===== src/rtl/pipeline_frontend_ctrl_pkg.sv =====
// Shared types and constants for the pipeline front end.
// Latency: none (definitions only).
// Backpressure: none (definitions only).
package pipeline_pkg;

  localparam int PC_W   = 8;
  localparam int DATA_W = 16;
  localparam int REG_W  = 3;

  localparam logic [DATA_W-1:0] NOP = 16'h0000;

  // Front-end FSM states. The numeric values are visible on state_out.
  typedef enum logic [1:0] {
    FE_RUN   = 2'd0,
    FE_STALL = 2'd1,
    FE_FLUSH = 2'd2,
    FE_HALT  = 2'd3
  } fe_state_e;

  // A pending register write from a later stage, used as a bypass source.
  typedef struct packed {
    logic              vld;
    logic [REG_W-1:0]  num;
    logic [DATA_W-1:0] dat;
  } wb_src_t;

  // True when register number n names either of two source operands.
  function automatic logic src_match(input logic [REG_W-1:0] n,
                                     input logic [REG_W-1:0] a,
                                     input logic [REG_W-1:0] b);
    return (n == a) || (n == b);
  endfunction

endpackage


===== src/rtl/pipeline_frontend_ctrl_if.sv =====
// Bundle of fetch, hazard, bypass and control signals between the front end and the pipe.
// Latency: none (wires only).
// Backpressure: none; stalls are signalled through update_1out / rst_p_out.
interface pipeline_frontend_ctrl_if;
  import pipeline_pkg::*;

  // fetch
  logic [PC_W-1:0]   imem_addr;
  logic [DATA_W-1:0] imem_rdata;
  // decode hand-off
  logic [DATA_W-1:0] IR_out;
  logic [PC_W-1:0]   PC_out;
  logic              update_1out;
  logic [4:1]        rst_p_out;
  // S1 sources / S2 destination
  logic [REG_W-1:0]  num_Rm_1in;
  logic [REG_W-1:0]  num_Rn_1in;
  logic [REG_W-1:0]  num_Rd_2in;
  logic              loads_2in;
  // S2 register-file values
  logic [REG_W-1:0]  num_Rm_2in;
  logic [REG_W-1:0]  num_Rn_2in;
  logic [DATA_W-1:0] data_Rm_2in;
  logic [DATA_W-1:0] data_Rn_2in;
  logic [DATA_W-1:0] data_Rd_2in;
  // S3 result and S4 writeback
  logic [DATA_W-1:0] result_3in;
  logic [REG_W-1:0]  writenum_3in;
  logic              write_3in;
  logic [DATA_W-1:0] writeback_data_in;
  logic [REG_W-1:0]  writenum_in;
  logic              write_in;
  // bypassed operands
  logic [DATA_W-1:0] data_fRm_2out;
  logic [DATA_W-1:0] data_fRn_2out;
  logic [DATA_W-1:0] data_fRd_3out;
  // control flow
  logic              branch_taken_in;
  logic [PC_W-1:0]   branch_target_in;
  logic              halt_in;
  logic [1:0]        state_out;

  // The front-end controller.
  modport master (
    output imem_addr, IR_out, PC_out, update_1out, rst_p_out,
           data_fRm_2out, data_fRn_2out, data_fRd_3out, state_out,
    input  imem_rdata, num_Rm_1in, num_Rn_1in, num_Rd_2in, loads_2in,
           num_Rm_2in, num_Rn_2in, data_Rm_2in, data_Rn_2in, data_Rd_2in,
           result_3in, writenum_3in, write_3in,
           writeback_data_in, writenum_in, write_in,
           branch_taken_in, branch_target_in, halt_in
  );

  // The rest of the pipeline (memory, register file, later stages).
  modport slave (
    input  imem_addr, IR_out, PC_out, update_1out, rst_p_out,
           data_fRm_2out, data_fRn_2out, data_fRd_3out, state_out,
    output imem_rdata, num_Rm_1in, num_Rn_1in, num_Rd_2in, loads_2in,
           num_Rm_2in, num_Rn_2in, data_Rm_2in, data_Rn_2in, data_Rd_2in,
           result_3in, writenum_3in, write_3in,
           writeback_data_in, writenum_in, write_in,
           branch_taken_in, branch_target_in, halt_in
  );

endinterface


===== src/rtl/pipeline_frontend_ctrl_fwd_unit.sv =====
// Operand bypass mux: picks the youngest pending write to the operand's register.
// Latency: combinational, zero cycles.
// Backpressure: none.
module pipeline_fwd_unit
  import pipeline_pkg::*;
#(
  parameter bit EN = 1'b1
) (
  input  logic [REG_W-1:0]  num_i,
  input  logic [DATA_W-1:0] dat_i,
  input  wb_src_t           s3_i,
  input  wb_src_t           s4_i,
  output logic [DATA_W-1:0] dat_o
);

  // S3 is younger than S4, so it wins when both target the same register.
  always_comb begin
    dat_o = dat_i;
    if (EN) begin
      if (s3_i.vld && (s3_i.num == num_i)) begin
        dat_o = s3_i.dat;
      end else if (s4_i.vld && (s4_i.num == num_i)) begin
        dat_o = s4_i.dat;
      end
    end
  end

endmodule


===== src/rtl/pipeline_frontend_ctrl.sv =====
// Fetch/PC control with load-use stall, branch flush, halt and operand bypass (FRONTEND_FWD_EN).
// Latency: PC/IR update one cycle; bypass outputs combinational.
// Backpressure: hazards hold PC/IR and drop update_1out; rst_p_out injects bubbles per stage.
module pipeline_frontend_ctrl
  import pipeline_pkg::*;
(
  input  logic                     clk,
  input  logic                     rst,
  pipeline_frontend_ctrl_if.master bus
);

`ifdef FRONTEND_FWD_EN
  localparam bit FWD_EN = 1'b1;
`else
  localparam bit FWD_EN = 1'b0;
`endif

  localparam logic [1:0] S_RUN   = FE_RUN;
  localparam logic [1:0] S_STALL = FE_STALL;
  localparam logic [1:0] S_FLUSH = FE_FLUSH;
  localparam logic [1:0] S_HALT  = FE_HALT;

  logic [1:0]        state_q, state_d;
  logic [PC_W-1:0]   pc_q, pc_d;
  logic [DATA_W-1:0] ir_q, ir_d;
  logic [PC_W-1:0]   pcout_q, pcout_d;
  logic [REG_W-1:0]  rd_num_q;
  logic [DATA_W-1:0] rd_dat_q;
  logic [DATA_W-1:0] rd_fwd;
  logic [4:1]        rst_p;
  logic              load_use;
  logic              pending_hit;
  logic              hazard;
  wb_src_t           s3_src;
  wb_src_t           s4_src;

  assign s3_src = '{vld: bus.write_3in, num: bus.writenum_3in, dat: bus.result_3in};
  assign s4_src = '{vld: bus.write_in,  num: bus.writenum_in,  dat: bus.writeback_data_in};

  // Hazard detection. Without bypassing, any S1 source that an older
  // instruction is still going to write must wait until that write lands.
  always_comb begin
    load_use    = bus.loads_2in &
                  src_match(bus.num_Rd_2in, bus.num_Rm_1in, bus.num_Rn_1in);
    pending_hit = src_match(bus.num_Rd_2in, bus.num_Rm_1in, bus.num_Rn_1in) |
                  (bus.write_3in &
                   src_match(bus.writenum_3in, bus.num_Rm_1in, bus.num_Rn_1in));
    hazard      = load_use | (!FWD_EN & pending_hit);
  end

  // Next-state selection: branch beats stall beats halt beats normal advance.
  always_comb begin
    state_d = state_q;
    case (state_q)
      S_RUN: begin
        if (bus.branch_taken_in)  state_d = S_FLUSH;
        else if (hazard)          state_d = S_STALL;
        else if (bus.halt_in)     state_d = S_HALT;
        else                      state_d = S_RUN;
      end
      S_STALL: begin
        // With bypassing a single bubble resolves a load-use; without it the
        // stall repeats while the dependency is still outstanding.
        if (bus.branch_taken_in)      state_d = S_FLUSH;
        else if (hazard && !FWD_EN)   state_d = S_STALL;
        else if (bus.halt_in)         state_d = S_HALT;
        else                          state_d = S_RUN;
      end
      S_FLUSH: begin
        if (bus.halt_in) state_d = S_HALT;
        else             state_d = S_RUN;
      end
      S_HALT:  state_d = S_HALT;
      default: state_d = S_RUN;
    endcase
  end

  // Fetch registers follow the state being entered: advance into RUN,
  // redirect into FLUSH, hold into STALL or HALT.
  always_comb begin
    pc_d    = pc_q;
    ir_d    = ir_q;
    pcout_d = pcout_q;
    case (state_d)
      S_RUN: begin
        pc_d    = pc_q + 1'b1;
        ir_d    = bus.imem_rdata;
        pcout_d = pc_q;
      end
      S_FLUSH: begin
        pc_d = bus.branch_target_in;
        ir_d = NOP;
      end
      default: begin
        pc_d    = pc_q;
        ir_d    = ir_q;
        pcout_d = pcout_q;
      end
    endcase
  end

  // Per-stage bubble controls; a flush clears S1..S3.
  always_comb begin
    rst_p = 4'b0000;
    if (rst) begin
      rst_p = 4'b1111;
    end else begin
      case (state_q)
        S_STALL: rst_p = 4'b0010;
        S_FLUSH: rst_p = 4'b0111;
        S_HALT:  rst_p = 4'b0001;
        default: rst_p = 4'b0000;
      endcase
    end
  end

  // FSM and fetch state registers.
  always_ff @(posedge clk or posedge rst) begin
    if (rst) begin
      state_q <= S_RUN;
      pc_q    <= '0;
      ir_q    <= NOP;
      pcout_q <= '0;
    end else begin
      state_q <= state_d;
      pc_q    <= pc_d;
      ir_q    <= ir_d;
      pcout_q <= pcout_d;
    end
  end

  pipeline_fwd_unit #(.EN(FWD_EN)) u_fwd_rm (
    .num_i (bus.num_Rm_2in),
    .dat_i (bus.data_Rm_2in),
    .s3_i  (s3_src),
    .s4_i  (s4_src),
    .dat_o (bus.data_fRm_2out)
  );

  pipeline_fwd_unit #(.EN(FWD_EN)) u_fwd_rn (
    .num_i (bus.num_Rn_2in),
    .dat_i (bus.data_Rn_2in),
    .s3_i  (s3_src),
    .s4_i  (s4_src),
    .dat_o (bus.data_fRn_2out)
  );

  // Store data for the instruction moving into S3 gets the same bypass.
  pipeline_fwd_unit #(.EN(FWD_EN)) u_fwd_rd (
    .num_i (bus.num_Rd_2in),
    .dat_i (bus.data_Rd_2in),
    .s3_i  (s3_src),
    .s4_i  (s4_src),
    .dat_o (rd_fwd)
  );

  // S3 store-data register, emptied whenever S3 is being flushed.
  always_ff @(posedge clk or posedge rst) begin
    if (rst) begin
      rd_num_q <= '0;
      rd_dat_q <= '0;
    end else if (rst_p[3]) begin
      rd_num_q <= '0;
      rd_dat_q <= '0;
    end else begin
      rd_num_q <= bus.num_Rd_2in;
      rd_dat_q <= rd_fwd;
    end
  end

  // A writeback landing this cycle is newer than the value captured last cycle.
  assign bus.data_fRd_3out = (FWD_EN && bus.write_in && (bus.writenum_in == rd_num_q))
                             ? bus.writeback_data_in : rd_dat_q;

  assign bus.imem_addr   = pc_q;
  assign bus.IR_out      = ir_q;
  assign bus.PC_out      = pcout_q;
  assign bus.update_1out = !rst && (state_q == S_RUN);
  assign bus.rst_p_out   = rst_p;
  assign bus.state_out   = state_q;

endmodule


===== src/flat_wrapper.sv =====
// flat-port wrapper written by rule: the top's interface ports become plain ports
module pipeline_frontend_ctrl_flat import pipeline_pkg::*;
  (clk, rst, bus_imem_addr, bus_IR_out, bus_PC_out, bus_update_1out, bus_rst_p_out, bus_data_fRm_2out, bus_data_fRn_2out, bus_data_fRd_3out, bus_state_out, bus_imem_rdata, bus_num_Rm_1in, bus_num_Rn_1in, bus_num_Rd_2in, bus_loads_2in, bus_num_Rm_2in, bus_num_Rn_2in, bus_data_Rm_2in, bus_data_Rn_2in, bus_data_Rd_2in, bus_result_3in, bus_writenum_3in, bus_write_3in, bus_writeback_data_in, bus_writenum_in, bus_write_in, bus_branch_taken_in, bus_branch_target_in, bus_halt_in);
  pipeline_frontend_ctrl_if bus_i ();
  input  logic clk;
  input  logic rst;
  output wire logic [$bits(bus_i.imem_addr)-1:0] bus_imem_addr;
  output wire logic [$bits(bus_i.IR_out)-1:0] bus_IR_out;
  output wire logic [$bits(bus_i.PC_out)-1:0] bus_PC_out;
  output wire logic [$bits(bus_i.update_1out)-1:0] bus_update_1out;
  output wire logic [$bits(bus_i.rst_p_out)-1:0] bus_rst_p_out;
  output wire logic [$bits(bus_i.data_fRm_2out)-1:0] bus_data_fRm_2out;
  output wire logic [$bits(bus_i.data_fRn_2out)-1:0] bus_data_fRn_2out;
  output wire logic [$bits(bus_i.data_fRd_3out)-1:0] bus_data_fRd_3out;
  output wire logic [$bits(bus_i.state_out)-1:0] bus_state_out;
  input wire logic [$bits(bus_i.imem_rdata)-1:0] bus_imem_rdata;
  input wire logic [$bits(bus_i.num_Rm_1in)-1:0] bus_num_Rm_1in;
  input wire logic [$bits(bus_i.num_Rn_1in)-1:0] bus_num_Rn_1in;
  input wire logic [$bits(bus_i.num_Rd_2in)-1:0] bus_num_Rd_2in;
  input wire logic [$bits(bus_i.loads_2in)-1:0] bus_loads_2in;
  input wire logic [$bits(bus_i.num_Rm_2in)-1:0] bus_num_Rm_2in;
  input wire logic [$bits(bus_i.num_Rn_2in)-1:0] bus_num_Rn_2in;
  input wire logic [$bits(bus_i.data_Rm_2in)-1:0] bus_data_Rm_2in;
  input wire logic [$bits(bus_i.data_Rn_2in)-1:0] bus_data_Rn_2in;
  input wire logic [$bits(bus_i.data_Rd_2in)-1:0] bus_data_Rd_2in;
  input wire logic [$bits(bus_i.result_3in)-1:0] bus_result_3in;
  input wire logic [$bits(bus_i.writenum_3in)-1:0] bus_writenum_3in;
  input wire logic [$bits(bus_i.write_3in)-1:0] bus_write_3in;
  input wire logic [$bits(bus_i.writeback_data_in)-1:0] bus_writeback_data_in;
  input wire logic [$bits(bus_i.writenum_in)-1:0] bus_writenum_in;
  input wire logic [$bits(bus_i.write_in)-1:0] bus_write_in;
  input wire logic [$bits(bus_i.branch_taken_in)-1:0] bus_branch_taken_in;
  input wire logic [$bits(bus_i.branch_target_in)-1:0] bus_branch_target_in;
  input wire logic [$bits(bus_i.halt_in)-1:0] bus_halt_in;
  assign bus_imem_addr = bus_i.imem_addr;
  assign bus_IR_out = bus_i.IR_out;
  assign bus_PC_out = bus_i.PC_out;
  assign bus_update_1out = bus_i.update_1out;
  assign bus_rst_p_out = bus_i.rst_p_out;
  assign bus_data_fRm_2out = bus_i.data_fRm_2out;
  assign bus_data_fRn_2out = bus_i.data_fRn_2out;
  assign bus_data_fRd_3out = bus_i.data_fRd_3out;
  assign bus_state_out = bus_i.state_out;
  assign bus_i.imem_rdata = bus_imem_rdata;
  assign bus_i.num_Rm_1in = bus_num_Rm_1in;
  assign bus_i.num_Rn_1in = bus_num_Rn_1in;
  assign bus_i.num_Rd_2in = bus_num_Rd_2in;
  assign bus_i.loads_2in = bus_loads_2in;
  assign bus_i.num_Rm_2in = bus_num_Rm_2in;
  assign bus_i.num_Rn_2in = bus_num_Rn_2in;
  assign bus_i.data_Rm_2in = bus_data_Rm_2in;
  assign bus_i.data_Rn_2in = bus_data_Rn_2in;
  assign bus_i.data_Rd_2in = bus_data_Rd_2in;
  assign bus_i.result_3in = bus_result_3in;
  assign bus_i.writenum_3in = bus_writenum_3in;
  assign bus_i.write_3in = bus_write_3in;
  assign bus_i.writeback_data_in = bus_writeback_data_in;
  assign bus_i.writenum_in = bus_writenum_in;
  assign bus_i.write_in = bus_write_in;
  assign bus_i.branch_taken_in = bus_branch_taken_in;
  assign bus_i.branch_target_in = bus_branch_target_in;
  assign bus_i.halt_in = bus_halt_in;
  pipeline_frontend_ctrl u_core (.clk(clk), .rst(rst), .bus(bus_i));
endmodule

===== config.mk =====
export PLATFORM = ihp-sg13g2
export DESIGN_NAME = pipeline_frontend_ctrl_flat
export DESIGN_NICKNAME = d
export VERILOG_FILES = /design/src/rtl/pipeline_frontend_ctrl_pkg.sv /design/src/rtl/pipeline_frontend_ctrl_if.sv /design/src/rtl/pipeline_frontend_ctrl_fwd_unit.sv /design/src/rtl/pipeline_frontend_ctrl.sv /design/src/flat_wrapper.sv
export SDC_FILE = /design/constraint.sdc
export NUM_CORES = 1
export LEC_CHECK = 0
export BUFFER_PORTS_ARGS = -buffer_cell sg13g2_buf_2
export CORE_AREA = 18 18 134 108
export CTS_BUF_LIST = sg13g2_buf_2 sg13g2_buf_4 sg13g2_buf_8
export DETAILED_ROUTE_END_ITERATION = 7
export DIE_AREA = 0 0 152 126
export PLACE_DENSITY = 0.94
export REMOVE_ABC_BUFFERS = 1
export SKIP_CTS_REPAIR_TIMING = 1
export SYNTH_ARGS = -nofsm -noshare
export SYNTH_HDL_FRONTEND = slang
export SYNTH_SLANG_ARGS = --single-unit
export TNS_END_PERCENT = 50

===== constraint.sdc =====
create_clock -name clk -period 5.1 [get_ports clk]
set_clock_uncertainty 0.15 [all_clocks]
set_input_delay 1.53 -clock clk [delete_from_list [all_inputs] [get_ports clk]]
set_output_delay 1.53 -clock clk [all_outputs]
set_load 0.1 [all_outputs]

== Word-level counts from Yosys, hierarchy flattened ==
Cells that the tools add are included.

* Bits in writable memories: 0
* Memories: 0
* Register bits: 50
* Latch bits: 0
* ROM bits: 0
* Logic and storage cells: 35
* Input bits: 132
* Output and inout bits: 87

* Reduce and logical (&&, ||, !) cells: 8
* Bitwise gates (word level): 4
* Add/subtract/negate cells: 1
* $lt $le $gt $ge: 0
* Mux-type cells: 9
* Shift-type cells: 0
* Equal/unequal tests: 8
* $mul: 0
* Div/mod/pow operators: 0

{| class="wikitable"
|+ Operators with widths
! kind !! number
|-
| case mux 16 bit (2 select lines) || 1
|-
| 2-to-1 mux 16 bit || 1
|-
| case mux 8 bit (2 select lines) || 1
|-
| equality test 3 bit || 4
|-
| case mux 3 bit (3 select lines) || 1
|-
| adder 8 x 1 -> 8 bit, second input constant || 1
|-
| equality test 2 bit, second input constant || 3
|-
| 2-to-1 mux 2 bit || 3
|-
| case mux 2 bit (3 select lines) || 1
|-
| logical NOT 2 bit || 2
|-
| 2-to-1 mux 4 bit || 1
|-
| AND 1 bit || 2
|-
| equality test 2 x 1 -> 1 bit, second input constant || 1
|-
| logical OR 1 bit || 2
|-
| bitwise OR 1 bit || 2
|-
| nonzero test 2 bit || 1
|-
| OR reduction 2 bit || 1
|-
| logical AND 1 bit || 1
|-
| logical NOT 1 bit || 1
|}

== Depth between registers and ports, before layout ==
Gate-level depths: netlist (run 1).

* Depth in word-level cells: 10
* Depth in mapped cells: 8
* Gate-level depth less buffers: 6

== By module ==
Synthesis (run 1) repeated with hierarchy kept, for this count alone.

* Cell total of the unflattened synthesis: 269
* Area total of the unflattened synthesis: 4554.0 um2

{| class="wikitable"
|+ Modules (own cells, without submodules)
! module !! area an instance (um2) !! seq. area each (um2) !! times used !! cells each
|-
| pipeline_frontend_ctrl || 4205.6 || 2449.4 || 1 || 221
|-
| pipeline_fwd_unit || 116.1 || 0.0 || 3 || 16
|}

== Worst setup path after synthesis (run 1) ==
OpenSTA, ideal clock, no wires.

* Path type: input to output
* Start: input port rst
* End: output port bus_rst_p_out[1]
* Buffers on the path: 0
* Stages: 2
* Required time: 3.420 ns
* Slack: 0.068 ns
* Arrival: 3.352 ns
* Cell sequence: inv_1 > nand3_1

* Word-level cells in the longest chain between the ends: 1

{| class="wikitable"
|+ RTL lines
! element !! RTL line !! source
|-
| start, declared || flat_wrapper.sv:6 || <nowiki>input logic rst;</nowiki>
|-
| 2-to-1 mux 4 bit || pipeline_frontend_ctrl.sv:105 || <nowiki>if (rst) begin</nowiki>
|-
| end, declared || flat_wrapper.sv:11 || <nowiki>output wire logic [$bits(bus_i.rst_p_out)-1:0] bus_rst_p_out;</nowiki>
|}

Every way passes these cells.

== Final worst setup path (run 1) ==
* Start: input port rst
* End: output port bus_rst_p_out[2]

The elaborated chain is that of the path after synthesis.

==> impl_metrics.tcl, run 1 <==
set metrics [dict create \
    status "completed" \
    cap_violations 0 \
    rows 23 \
    gr-total-overflow 0 \
    multiInputGateArea_mm2 0.001540 \
    antenna_found_initial 0 \
    combPwrFrac_pct 47.2 \
    synth_common_cells "dfrbpq_1 (50), buf_1 (39), nand2_1 (23), nand2b_1 (23), and2_1 (20)" \
    drc_errors 0 \
    die_area_mm2 0.01915 \
    grt_pass1_wl_um 15830 \
    timing.final.crit_share_pct 77.06 \
    htree_levels 3 \
    critPathKind "input port to output port" \
    cts_tree "built" \
    pwr-share-clk_pct 9.0 \
    insertion_delay_ns 0.23 \
    setup_violations 0 \
    synthesis.area_mm2 0.004425 \
    yosys_warnings 1 \
    hold_violations 0 \
    insertedDiodeCount 0 \
    hpwl_um 8970 \
    avgSynthCellArea_um2 17.49 \
    detail-route-antenna-nets 0 \
    critPathArrivalTime_ns 2.25 \
    hold_ws_ns 0.1569 \
    p_int_uw 960.6 \
    fmax_ghz 0.2545 \
    final.fill_count 577 \
    power.leakage_nw 321.4 \
    ys_seq_area_share_pct 55.35 \
    synth.distinct_cells 22 \
    seqCellArea_mm2 0.002449 \
    areaGrowthSynthToFinish_pct 21.36 \
    nets 486 \
    drt_iter0_drc 109 \
    start_kind "input port" \
    synthCells 253 \
    pin_count 219 \
    worst_slack_ns 1.170 \
    critPathMaxFanout 5 \
    final_util_pct 53.40 \
    cts_buffers 9 \
    p_sw_share_pct 43.24 \
    grt_pass1_vias 2068 \
    pwr-share-seq_pct 43.7 \
    fp.dieH_um 126 \
    io_buffers 111 \
    ir_worst_vdd_mv 5.245 \
    total_power_mw 1.693 \
    cts_buffer_depth 2 \
    drv_fanout 0 \
    grt_util_all_layers_pct 7.755 \
    finalSetupTns_ns 0 \
    ys_top_cells_by_area "dfrbpq_1 (55%), buf_1 (6.4%), mux2_1 (4.9%)" \
    p_switching_uw 731.9 \
    synth_most_common_cell "dfrbpq_1" \
    power.density_mw_per_mm2 315.2 \
    viasPerCell 5.455 \
    synth_top_area_share_pct 55.35 \
    via_count 1953 \
    grt_start_max_net_pins 9 \
    hold_path.class "flip-flop to flip-flop" \
    wl_per_cell_um 30.17 \
    yosys.area.top_type "dfrbpq_1" \
    period_needed_ns 3.930 \
    end_kind "output port" \
    first_pass_iters 4 \
    rsz0062_at_grt "false" \
    place.gp.congestion 0.5627 \
    die_w_um 152 \
    path_clk_slew_ns 0.05 \
    maxSlewHeadroom_pct 81.61 \
    root_buffer "buf_4" \
    drt_wl_total_um 10800 \
    ys_seq_elements 50 \
    start_util_pct 44.00 \
    crit_required_ns 3.42 \
    finalMaxSlewViolations 0 \
    synth_top_flop_cell "dfrbpq_1" \
    cts.sinks 50 \
    core_area_mm2 0.01006 \
    tightestPinTransition_ns 0.4610 \
    nWellTaps 0 \
    pre_cts_ws_ns 1.148 \
    layout-drive-gt1-share_pct 33.80 \
    r2r_slack_ns 3.27 \
]
## per-stage QoR
step	instance area, um2	instances
after floorplan	4033	209
after global placement	5207	343
after detailed placement	5207	343
after CTS	5371	358
after global routing	5371	358
final	5371	358
## cell type report
class / instances / area share, %
Clock buffer: 9 / 2.432
Inverter: 8 / 0.8108
Multi-Input combinational cell: 151 / 28.68
Timing Repair Buffer: 134 / 21.86
Clock inverter: 6 / 0.6081
Sequential cell: 50 / 45.61
## logic make-up after synthesis
logic type | after synthesis | synth area share [%]
compound gates | 30 | 6.597
simple gates | 96 | 19.03
xor+xnor | 13 | 4.264
buf+inv | 52 | 9.841
mux | 12 | 4.920
flops | 50 | 55.35
## placed cells by master, fill, tap and decap left out, types with 7 or more instances in the layout
cell type	count
xnor2_1	13
nand2_1	23
buf_1	23
nand2b_1	23
buf_4	9
mux2_1	12
a21oi_1	19
and2_1	20
buf_2	111
dfrbpq_1	50
inv_1	14
nand3_1	7
## sequential cells by signal, summed over array words and instances (netlist names)
register / flops
u_core.bus.state_out: 2
u_core.bus.data_fRd_3out: 16
u_core.bus.IR_out: 16
u_core.bus.imem_addr: 8
u_core.bus.PC_out: 8
## power by group through the flow
stage                     Clock (mW)  Sequential, mW  Combinational (mW)
after floorplan                    0            1.16               0.213
after global placement             0           0.742               0.790
after detailed placement           0           0.748               0.803
after CTS                      0.157           0.742               0.805
after global routing           0.171           0.753               0.840
final                          0.153           0.741               0.799
## metal layers
metal	wire length, um	vias to the layer above	GRT usage [%]	part of all wire [%]
Metal1	-	1049	-	-
Metal2	5516	880	18.05	51
Metal3	5204	22	13.54	48
Metal4	75	2	0	0.69
Metal5	3	-	0	0.028
## worst paths after layout
| kind | start | endpoint | cells past startpoint |
|---|---|---|---|
| max reg2reg | u_core.bus.state_out[1] | u_core.bus.IR_out[2] | 8 |
| min in group asynchronous | rst | u_core.bus.data_fRd_3out[0] | 2 |
| min reg2reg | u_core.bus.IR_out[8] | u_core.bus.IR_out[8] | 2 |
| max in group asynchronous | rst | u_core.bus.IR_out[11] | 5 |
| min | u_core.bus.IR_out[8] | u_core.bus.IR_out[8] | 2 |
| max | rst | bus_rst_p_out[2] | 6 |
## critical path, stage by stage
cell	delay, ns
buf_2	0.07
inv_1	0.09
buf_1	0.16
and2_1	0.16
inv_1	0.04
buf_2	0.19
Note: power is estimated with default switching activity, not from simulation.
==> inputs of run 2 (changes only) <==
Settings changed: CORE_AREA 18 18 134 108 to 18 18 144 116, DIE_AREA 0 0 152 126 to 0 0 162 134, PLACE_DENSITY 0.94 to 0.85.
Clock period 5.1 ns to 3.36 ns, I/O delays scaled along.
==> impl_metrics.tcl, run 2 (synthesis results as in run 1) <==
set metrics [dict create \
    period_needed_ns 2.706 \
    critPathKind "input port to output port" \
    drc_errors 0 \
    wl_metal3_um 4787 \
    finalSetupTns_ns 0 \
    start_kind "input port" \
    critPathArrivalTime_ns 1.55 \
    metal2_length_um 5354 \
    tightestPinTransition_ns 0.2789 \
    nets 488 \
    io_buffers 111 \
    place_area_mm2 0.005260 \
    rows 25 \
    finalMaxSlewViolations 0 \
    power.density_mw_per_mm2 476.1 \
    pre_cts_ws_ns 0.6394 \
    maxSlewHeadroom_pct 88.88 \
    status "completed" \
    die_w_um 162 \
    grt_pass1_vias 2176 \
    areaGrowthSynthToFinish_pct 22.55 \
    nWellTaps 0 \
    rsz0062_at_grt "false" \
    die_area_mm2 0.02171 \
    root_buffer "buf_4" \
    hold_path.class "flip-flop to flip-flop" \
    timing.final.crit_share_pct 80.54 \
    place.gp.congestion 0.5617 \
    start_util_pct 37.24 \
    pin_count 219 \
    grt_start_max_net_pins 9 \
    critPathMaxStageDelay_ns 0.17 \
    final_common_cell "buf_2" \
    final_util_pct 45.63 \
    fp.dieH_um 134 \
    wl_per_cell_um 30.54 \
    detail-route-antenna-nets 0 \
    cts.sinks 50 \
    insertedDiodeCount 0 \
    cap_violations 0 \
    cp_common_cell "inv_1" \
    hpwl_um 9248 \
    path_cells "buf_2, inv_1, and2_1, inv_1, buf_16" \
    metal4RoutedLength_um 34 \
    worst_slack_ns 0.6539 \
    crit_family "buffers and inverters" \
    fmax_ghz 0.3695 \
    grt_pass1_wl_um 15790 \
    cts_tree "built" \
    core_area_mm2 0.01188 \
    slowest_stage "and2_1" \
    crit_required_ns 2.20 \
    reg2reg_from "u_core.bus.state_out[1]" \
    antenna_found_initial 0 \
    layout-drive-gt1-share_pct 33.89 \
    via_count 1977 \
    insertion_delay_ns 0.23 \
    end_kind "output port" \
    critPathMaxFanout 6 \
    drt_iter0_drc 102 \
    cts_buffer_depth 2 \
    cp.buffers_inverters 4 \
    power.leakage_nw 428.6 \
    most-common-layout-cells "buf_2 (111), dfrbpq_1 (50), buf_1 (24)" \
    drv_fanout 0 \
    first_pass_iters 4 \
    ir_worst_vdd_mv 10.80 \
    setup_violations 0 \
    htree_levels 3 \
    viasPerCell 5.492 \
    setup.worst_path.start "rst" \
    path_clk_slew_ns 0.05 \
    drt_wl_total_um 10990 \
    gr-total-overflow 0 \
    hold_violations 0 \
    cts_buffers 9 \
    min_from "u_core.bus.IR_out[11]" \
    grt_util_all_layers_pct 6.813 \
    final_cell_area_mm2 0.005423 \
]
==> run 2: changes by cell type in the layout (fill, tap and decap cells not counted) <==
| cell | change |
|---|---|
| buf_16 | +1 |
| buf_1 | +1 |
==> run 2: layout make-up <==
cell class	count	area (um2)
fill	750	6461
sequential	50	2449
multi-input combinational	151	1540
timing repair buffer	136	1227
clock buffer	9	130.6
inverter	8	43.55
clock inverter	6	32.66
==> run 2: per-layer routing <==
metal	global-route usage [%]	up-vias	part of all wire, %
Metal5	1.814	-	7.4
Metal4	0	20	0.31
Metal3	10.89	30	44
Metal2	14.76	878	49
Metal1	-	1049	-
==> run 2: metrics by stage <==
stage | hold slack, ns | std cells | total power [mW]
after floorplan | 0.4185 | 209 | 2.089
after global placement | 0.1408 | 345 | 2.339
after detailed placement | 0.1431 | 345 | 2.364
after CTS | 0.1585 | 360 | 2.602
after global routing | 0.1783 | 360 | 2.691
final | 0.1561 | 360 | 2.582
==> run 2: worst reg2reg max path, stage delays in order, from the launching register on <==
cell and delay, ns:
dfrbpq_1 0.21, buf_1 0.12, or2_1 0.12, o21ai_1 0.24
buf_1 0.20, buf_2 0.13, buf_1 0.15, nand2b_1 0.10
a21oi_1 0.06
==> run 2: power breakdown <==
group	switching (mW)	internal (mW)
Sequential	0.0771	1.05
Clock	0.132	0.104
Combinational	0.905	0.314
==> run 2: final timing paths <==
check | end | slack [ns] | cells past startpoint
setup / recovery | bus_rst_p_out[2] | 0.65 | 5
hold / removal | u_core.bus.IR_out[11] | 0.16 | 2
setup reg to reg | u_core.bus.IR_out[5] | 1.75 | 8
hold reg to reg | u_core.bus.IR_out[11] | 0.16 | 2
max in group asynchronous | u_core.bus.imem_addr[4] | 1.58 | 4
min in group asynchronous | u_core.bus.state_out[0] | 0.91 | 2
==> inputs of run 3 (changes only) <==
Settings changed: CORE_AREA 18 18 144 116 to 18 18 138 111, DIE_AREA 0 0 162 134 to 0 0 156 129, PLACE_DENSITY 0.85 to 0.89.
Clock period 3.36 ns to 2.7 ns, I/O delays scaled along.
==> impl_metrics.tcl, run 3 (synthesis results as in run 1) <==
set metrics [dict create \
    fin_cells 362 \
    drv_fanout 0 \
    wl_metal3_um 4811 \
    timing.final.crit_share_pct 87.15 \
    cap_violations 0 \
    core_area_mm2 0.01084 \
    power.density_mw_per_mm2 590.1 \
    first_pass_iters 4 \
    fmax_ghz 0.4250 \
    drc_errors 0 \
    metal4RoutedLength_um 164 \
    rr_worst_depth 7 \
    place.gp.congestion 0.5770 \
    place_area_mm2 0.005313 \
    start_util_pct 40.81 \
    ir_worst_vdd_mv 7.884 \
    slowest_stage "and2_1" \
    final_cell_area_mm2 0.005476 \
    pin_count 219 \
    power.leakage_nw 364.4 \
    cp_common_cell "inv_1" \
    path_cells "buf_2, inv_1, and2_1, inv_1, buf_16" \
    crit_family "buffers and inverters" \
    maxSlewHeadroom_pct 89.71 \
    root_buffer "buf_4" \
    htree_levels 3 \
    gr-total-overflow 0 \
    final_common_cell "buf_2" \
    final.fill_count 643 \
    cp.buffers_inverters 4 \
    insertedDiodeCount 0 \
    grt_pass1_wl_um 15520 \
    pre_cts_ws_ns 0.3239 \
    nets 490 \
    rows 24 \
    status "completed" \
    via_count 2013 \
    critPathArrivalTime_ns 1.39 \
    die_area_mm2 0.02012 \
    die_w_um 156 \
    grt_start_max_net_pins 9 \
    finalMaxSlewViolations 0 \
    rsz0062_at_grt "false" \
    fp.dieH_um 129 \
    worstHoldPathCells 2 \
    crit_required_ns 1.74 \
    critPathMaxStageDelay_ns 0.17 \
    antenna_found_initial 0 \
    nWellTaps 0 \
    cts_tree "built" \
    most-common-layout-cells "buf_2 (111), dfrbpq_1 (50), buf_1 (25)" \
    tightestPinTransition_ns 0.2580 \
    metal2_length_um 5142 \
    placedCellCount 347 \
    end_kind "output port" \
    hold_path.class "flip-flop to flip-flop" \
    io_buffers 111 \
    cts_buffers 9 \
    hold_violations 0 \
    critPathKind "input port to output port" \
    cts.sinks 50 \
    layout-drive-gt1-share_pct 33.98 \
    final_util_pct 50.50 \
    hpwl_um 9061 \
    insertion_delay_ns 0.23 \
    viasPerCell 5.561 \
    worst_slack_ns 0.3468 \
    detail-route-antenna-nets 0 \
    grt_util_all_layers_pct 7.295 \
    wl_per_cell_um 29.68 \
    areaGrowthSynthToFinish_pct 23.74 \
    start_kind "input port" \
    setup_violations 0 \
    finalSetupTns_ns 0 \
    drt_wl_total_um 10740 \
    cp.depth 5 \
    cts_buffer_depth 2 \
    path_clk_slew_ns 0.05 \
    drt_iter0_drc 147 \
    grt_pass1_vias 2187 \
    critPathMaxFanout 8 \
    period_needed_ns 2.353 \
]
-- run 3: changes by cell type in the layout (fill, tap and decap cells not counted) --
cell,previous run,this run
buf_1,24,25
buf_16,1,2
-- run 3: through the flow --
stage	hold slack (ns)	power, mW
final	0.1578	3.231
after global routing	0.1751	3.373
after CTS	0.1606	3.257
after detailed placement	0.1451	2.969
after global placement	0.1400	2.931
after floorplan	0.4185	2.600
-- run 3: where the power goes --
group          total (mW)  switching (mW)  internal (mW)
Sequential           1.40          0.0937           1.31
Clock               0.288           0.159          0.129
Combinational        1.54            1.14          0.408
-- run 3: final cells by class --
cell class                      instances  area [um2]  area share (%)
Sequential cell                        50        2449           44.73
Multi-Input combinational cell        151        1540           28.13
Timing Repair Buffer                  138        1279           23.36
Clock buffer                            9       130.6           2.386
Inverter                                8       43.55          0.7952
Clock inverter                          6       32.66          0.5964
-- run 3: path summary, 6_finish.rpt --
check	start	endpoint	slack (ns)
max	rst	bus_rst_p_out[2]	0.35
min	u_core.bus.IR_out[1]	u_core.bus.IR_out[1]	0.16
max reg2reg	u_core.bus.imem_addr[0]	u_core.bus.imem_addr[7]	1.15
min reg2reg	u_core.bus.IR_out[1]	u_core.bus.IR_out[1]	0.16
max in group asynchronous	rst	u_core.bus.IR_out[12]	0.99
min in group asynchronous	rst	u_core.bus.imem_addr[5]	0.77
-- run 3: metal layers --
metal / GRT usage [%] / share of wire [%] / up-vias
Metal5: 1.535 / 5.8 / -
Metal4: 0 / 1.5 / 14
Metal3: 12.02 / 45 / 38
Metal2: 15.88 / 48 / 907
Metal1: - / - / 1054
-- run 3: worst register-to-register path: stages (launching register included) --
cell and delay [ns]:
dfrbpq_1 0.19, buf_1 0.16, nand4_1 0.19, or2_1 0.16, or2_1 0.11, o21ai_1 0.21, mux2_1 0.22, nand2_1 0.03
